<file path="src/rtl/execute_mc.sv">
// Handshaked Y86 execute stage: computes valE, condition codes and cnd for one
// instruction at a time, with an iterative shift-add multiplier for OPQ ifun 4.
module execute_mc #(
  parameter int         XLEN   = 64,
  parameter bit         MUL_EN = 1'b1,
  parameter logic [2:0] CC_RST = 3'b001
) (
  input  logic            clk_i,
  input  logic            rst_i,
  input  logic            in_valid_i,
  output logic            in_ready_o,
  input  logic [3:0]      icode_i,
  input  logic [3:0]      ifun_i,
  input  logic [XLEN-1:0] vala_i,
  input  logic [XLEN-1:0] valb_i,
  input  logic [XLEN-1:0] valc_i,
  output logic            out_valid_o,
  input  logic            out_ready_i,
  output logic [XLEN-1:0] vale_o,
  output logic            cnd_o,
  output logic [2:0]      cc_o,
  output logic            busy_o
);

  localparam int CW = $clog2(XLEN);

  localparam logic [3:0] I_CMOVXX = 4'h2;
  localparam logic [3:0] I_IRMOVQ = 4'h3;
  localparam logic [3:0] I_RMMOVQ = 4'h4;
  localparam logic [3:0] I_MRMOVQ = 4'h5;
  localparam logic [3:0] I_OPQ    = 4'h6;
  localparam logic [3:0] I_CALL   = 4'h8;
  localparam logic [3:0] I_RET    = 4'h9;
  localparam logic [3:0] I_PUSHQ  = 4'hA;
  localparam logic [3:0] I_POPQ   = 4'hB;

  typedef enum logic [1:0] {IDLE, CALC, DONE} state_t;

  state_t            state_q, state_d;
  logic [XLEN-1:0]   vale_q;
  logic              cnd_q;
  logic [2:0]        cc_q;
  logic [XLEN-1:0]   mcand_q, mplier_q, acc_q;
  logic [CW-1:0]     cnt_q;

  logic              accept;
  logic              is_mul;
  logic              mul_last;
  logic [XLEN-1:0]   acc_sum;
  logic [XLEN-1:0]   alu_val;
  logic              alu_of;
  logic              cc_we;
  logic              cnd_eval;

  assign is_mul   = MUL_EN && (icode_i == I_OPQ) && (ifun_i == 4'd4);
  assign accept   = in_valid_i && in_ready_o;
  assign mul_last = (cnt_q == CW'(XLEN - 1));
  assign acc_sum  = acc_q + (mplier_q[0] ? mcand_q : '0);

  always_comb begin
    in_ready_o = 1'b0;
    state_d    = state_q;
    case (state_q)
      IDLE: begin
        in_ready_o = 1'b1;
        if (in_valid_i) state_d = is_mul ? CALC : DONE;
      end
      CALC: begin
        if (mul_last) state_d = DONE;
      end
      DONE: begin
        in_ready_o = out_ready_i;
        if (out_ready_i) begin
          if (in_valid_i) state_d = is_mul ? CALC : DONE;
          else            state_d = IDLE;
        end
      end
      default: state_d = IDLE;
    endcase
  end

  always_comb begin
    alu_val = '0;
    alu_of  = 1'b0;
    cc_we   = 1'b0;
    case (icode_i)
      I_IRMOVQ:           alu_val = valc_i;
      I_RMMOVQ, I_MRMOVQ: alu_val = valb_i + valc_i;
      I_CMOVXX:           alu_val = vala_i;
      I_CALL, I_PUSHQ:    alu_val = valb_i - XLEN'(8);
      I_RET, I_POPQ:      alu_val = valb_i + XLEN'(8);
      I_OPQ: begin
        cc_we = 1'b1;
        case (ifun_i)
          4'd1: begin
            alu_val = valb_i - vala_i;
            alu_of  = (valb_i[XLEN-1] != vala_i[XLEN-1]) &&
                      (alu_val[XLEN-1] != valb_i[XLEN-1]);
          end
          4'd2: alu_val = valb_i & vala_i;
          4'd3: alu_val = valb_i ^ vala_i;
          default: begin
            alu_val = valb_i + vala_i;
            alu_of  = (valb_i[XLEN-1] == vala_i[XLEN-1]) &&
                      (alu_val[XLEN-1] != vala_i[XLEN-1]);
          end
        endcase
      end
      default: alu_val = '0;
    endcase
  end

  // cnd always sees the flags as they stand before this instruction executes
  always_comb begin
    cnd_eval = 1'b0;
    case (ifun_i)
      4'd0: cnd_eval = 1'b1;
      4'd1: cnd_eval = (cc_q[1] ^ cc_q[2]) | cc_q[0];
      4'd2: cnd_eval = cc_q[1] ^ cc_q[2];
      4'd3: cnd_eval = cc_q[0];
      4'd4: cnd_eval = ~cc_q[0];
      4'd5: cnd_eval = ~(cc_q[1] ^ cc_q[2]);
      4'd6: cnd_eval = ~(cc_q[1] ^ cc_q[2]) & ~cc_q[0];
      default: cnd_eval = 1'b0;
    endcase
  end

  always_ff @(posedge clk_i) begin
    if (rst_i) begin
      state_q  <= IDLE;
      vale_q   <= '0;
      cnd_q    <= 1'b0;
      cc_q     <= CC_RST;
      mcand_q  <= '0;
      mplier_q <= '0;
      acc_q    <= '0;
      cnt_q    <= '0;
    end else begin
      state_q <= state_d;
      if (accept) begin
        cnd_q <= cnd_eval;
        if (is_mul) begin
          mcand_q  <= vala_i;
          mplier_q <= valb_i;
          acc_q    <= '0;
          cnt_q    <= '0;
        end else begin
          vale_q <= alu_val;
          if (cc_we) cc_q <= {alu_of, alu_val[XLEN-1], alu_val == '0};
        end
      end
      // One multiplier bit per cycle; the final iteration writes the result directly
      if (state_q == CALC) begin
        acc_q    <= acc_sum;
        mcand_q  <= mcand_q << 1;
        mplier_q <= mplier_q >> 1;
        cnt_q    <= cnt_q + CW'(1);
        if (mul_last) begin
          vale_q <= acc_sum;
          cc_q   <= {1'b0, acc_sum[XLEN-1], acc_sum == '0};
        end
      end
    end
  end

  assign out_valid_o = (state_q == DONE);
  assign busy_o      = (state_q == CALC);
  assign vale_o      = vale_q;
  assign cnd_o       = cnd_q;
  assign cc_o        = cc_q;

endmodule

</file>
<file path="config.mk">
export PLATFORM = ihp-sg13g2
export DESIGN_NAME = execute_mc
export DESIGN_NICKNAME = d
export VERILOG_FILES = /design/src/rtl/execute_mc.sv
export SDC_FILE = /design/constraint.sdc
export NUM_CORES = 2
export LEC_CHECK = 0
export ABC_AREA = 1
export BUFFER_PORTS_ARGS = -buffer_cell sg13g2_buf_2
export CORE_MARGIN = 24
export CORE_UTILIZATION = 45
export DETAILED_ROUTE_END_ITERATION = 12
export HOLD_SLACK_MARGIN = 0.08
export PLACE_DENSITY = 0.6
export SYNTH_ARGS = -nofsm -noshare
export SYNTH_HDL_FRONTEND = slang
export SYNTH_SLANG_ARGS = --single-unit
</file>
<file path="constraint.sdc">
create_clock -name clk_i -period 10.5 [get_ports clk_i]
set_input_delay 0.525 -clock clk_i [delete_from_list [all_inputs] [get_ports clk_i]]
set_output_delay 0.525 -clock clk_i [all_outputs]
set_load 0.03 [all_outputs]
</file>
==> impl_results.md <==
- Most frequent CP cell: nand3_1
- Syn Area/Cell: 11.0 sq um
- Max-cap viol count: 0
- WL/cell: 29.3 um
- Clk sinks: 268
- Clock Skew: 0.0110 ns
- CTS buffer count: 43
- Combinational share of power: 21.2%
- GR Overflow Total: 0
- Slew HR: 62.5%
- PD cells: 48.9 nW/um^2
- Diode count: 0
- Hold Vio Cnt, Final: 0
- Gp weighted congestion: 0.538
- Gate count of the mapped netlist: 5544
- Setup TNS: 0 ns
- Share of layout cells above drive strength 1: 13.8%
- Row cnt: 96
- RSZ-0062 raised after global routing: false
- CTS resizes: 0
- Non-Filler Instances: 6036
- Final Cycle Share: 43.6%
- Initial DRC Count: 2563
- Initial core utilization: 45.7%
- First-pass GRT wire length: 259 mm
- Max-fanout violation count: 0
- Worst-margin pin slew: 0.941 ns
- Yosys Warn Count: 1
- WP data arrival: 4.74 ns
- Critical Path RT: 10.66 ns
- I/O Buffers: 274
- H-Tree Depth: 3
- Setup CP Type: reg2reg
- Die W: 416 um
- Height of the die: 416 um
- Largest net degree at the start of global routing: 9
- Total Routing Usage GR: 12.9%
- Outcome: finished clean
- Tapcells: 0
- Final setup fails: 0
- Initial antenna violation count: 0
- Fmax: 218 MHz
- Pre-CTS setup slack: 5.86 ns
- CTS tree: done
- Cts hold-fix bufs: 0
- Remaining DRCs: 0
- Setup ws final: 5.92 ns
- Most common cell after layout, fill and taps aside: a21oi_1
- CTS Buffer Depth: 3
- CORE AREA: 134000 sq um
- Min-delay worst type: reg2reg
- HPWL after DPL: 150 mm
- Die footprint: 173000 sq um
- CP Buf/Inv Count: 2
- Psw: 0.000830 W
- Clock power share: 33.5%
- Max-slew violation count: 0
- Static leakage: 4520 nW
- CP Launch Type: flip-flop
- Max FO, Critical Path: 8
- Seq cells post-synth: 268
- Setup bufs post-CTS: 0
- Netlist cell types: 37
- Io pins: 275
- Vias: 37449
- Sw frac: 26.6%
- CP max stage delay: 0.28 ns
- Vias in the first global route: 35855
- Final Power: 0.00313 W
- Critical path endpoint category: flip-flop
- Post-Route WL: 177 mm
- Clock-pin slew on the worst setup and hold paths: 0.03 ns
- Peak VDD IR: 0.00567 V
- Final #Nets: 6234
- Crit path time final: 4.58 ns
- Sequential share of power: 45.4%
- Worst path top cell family by delay: simple AND/OR/NAND/NOR gates
- Internal: 0.00229 W
- Critical path's slowest cell: dfrbpq_1
- DRT antenna net count: 0
- DR pass1 iterations: 5
- Syn Std Cell Area: 61100 sq um
- Root Driver: buf_16
- Post-Place Cells: 5985
- Layout area overhead: 4.66%
- Post-DR vias/cell: 6.20
- Sequential share of the synthesized area: 21.5%
- Worst-Skew Late Latency: 0.29 ns
- Commonest non-fill, non-tap cells in the layout: 880 x a21oi_1, 712 x nor2_1, 708 x nand2_1, 686 x inv_1, 352 x nand2_2
[cells in the mapped netlist, drive strengths merged]
cell type | count | area [sq um]
nor2 | 751 | 5590
and3 | 15 | 191
nor4 | 12 | 131
xnor2 | 161 | 2340
or4 | 1 | 14.5
nor2b | 86 | 816
buf | 379 | 5830
nand3 | 233 | 2110
tiehi | 1 | 7.26
nand4 | 25 | 272
dlygate4sd2 | 1 | 14.5
a21oi | 891 | 8140
nand2 | 1060 | 8970
inv | 753 | 4280
a221oi | 37 | 537
nand3b | 16 | 203
a22oi | 217 | 2350
nand2b | 96 | 1020
xor2 | 23 | 334
nor3 | 90 | 838
and2 | 75 | 680
dfrbpq | 268 | 13100
o21ai | 339 | 3080
a21o | 14 | 178
[cells by family after synthesis]
kind of cell	share of synthesized area, %
AOI/OAI and AO/OA	23.4
xor gates and xnor gates	4.37
buffers and inverters	16.6
DFF	21.5
other	0.0119
and+or+nand+nor	34.1
[worst reg2reg max path: cells and delay by family (launching register included)]
kind	cells	stage delay [ns]
and+or+nand+nor	28	3.64
buffers and inverters	2	0.41
DFF	1	0.28
xor gates and xnor gates	1	0.15
[power groups by stage]
| stage | clock network (W) | registers (W) | logic [W] |
|---|---|---|---|
| 6_report | 0.00105 | 0.00142 | 0.000662 |
| 2_1_floorplan | 0 | 0.00144 | 0.000488 |
| 5_1_grt | 0.00109 | 0.00142 | 0.000730 |
| 3_3_place_gp | 0 | 0.00143 | 0.000646 |
| 4_1_cts | 0.00105 | 0.00142 | 0.000652 |
| 3_5_place_dp | 0 | 0.00143 | 0.000649 |
[per-layer routing]
metal,up-vias,track usage (%),wire length [um]
Metal3,1288,21.2,80300
Metal5,-,0.0373,310
Metal4,27,0.268,10300
Metal2,17261,30.9,85900
Metal1,18873,-,-
[registers in the layout (all words and copies together) (netlist names)]
name	count
mcand_q	64
cnd_o	1
cc_o	3
mplier_q	64
vale_o	64
cnt_q	6
acc_q	64
state_q	2
[cell type report]
cell class / instances / area, sq um
inverter: 753 / 4280
fill: 8721 / 69700
clock inverter: 2 / 14.5
tie: 268 / 1950
sequential: 268 / 13100
clock buffer: 49 / 2220
multi-input combinational: 4142 / 37800
timing repair buffer: 554 / 4520
[path summary, 6_finish.rpt]
path                from         to  slack (ns)  depth (start not counted)
min            acc_q[31]  acc_q[31]        0.30                          2
max reg2reg  mplier_q[0]    cc_o[0]        5.92                         31
max          mplier_q[0]    cc_o[0]        5.92                         31
min reg2reg    acc_q[31]  acc_q[31]        0.30                          2
[per-stage QoR]
stage	util (%)	hold WS [ns]	area (sq um)
finish	47.8	0.303	63900
global route	47.8	0.318	63900
CTS	47.8	0.305	63900
detailed placement	46.2	0.297	61700
global placement	46.2	0.295	61700
floorplan	-	0.268	63000
Power figures use the tool's default switching activity.
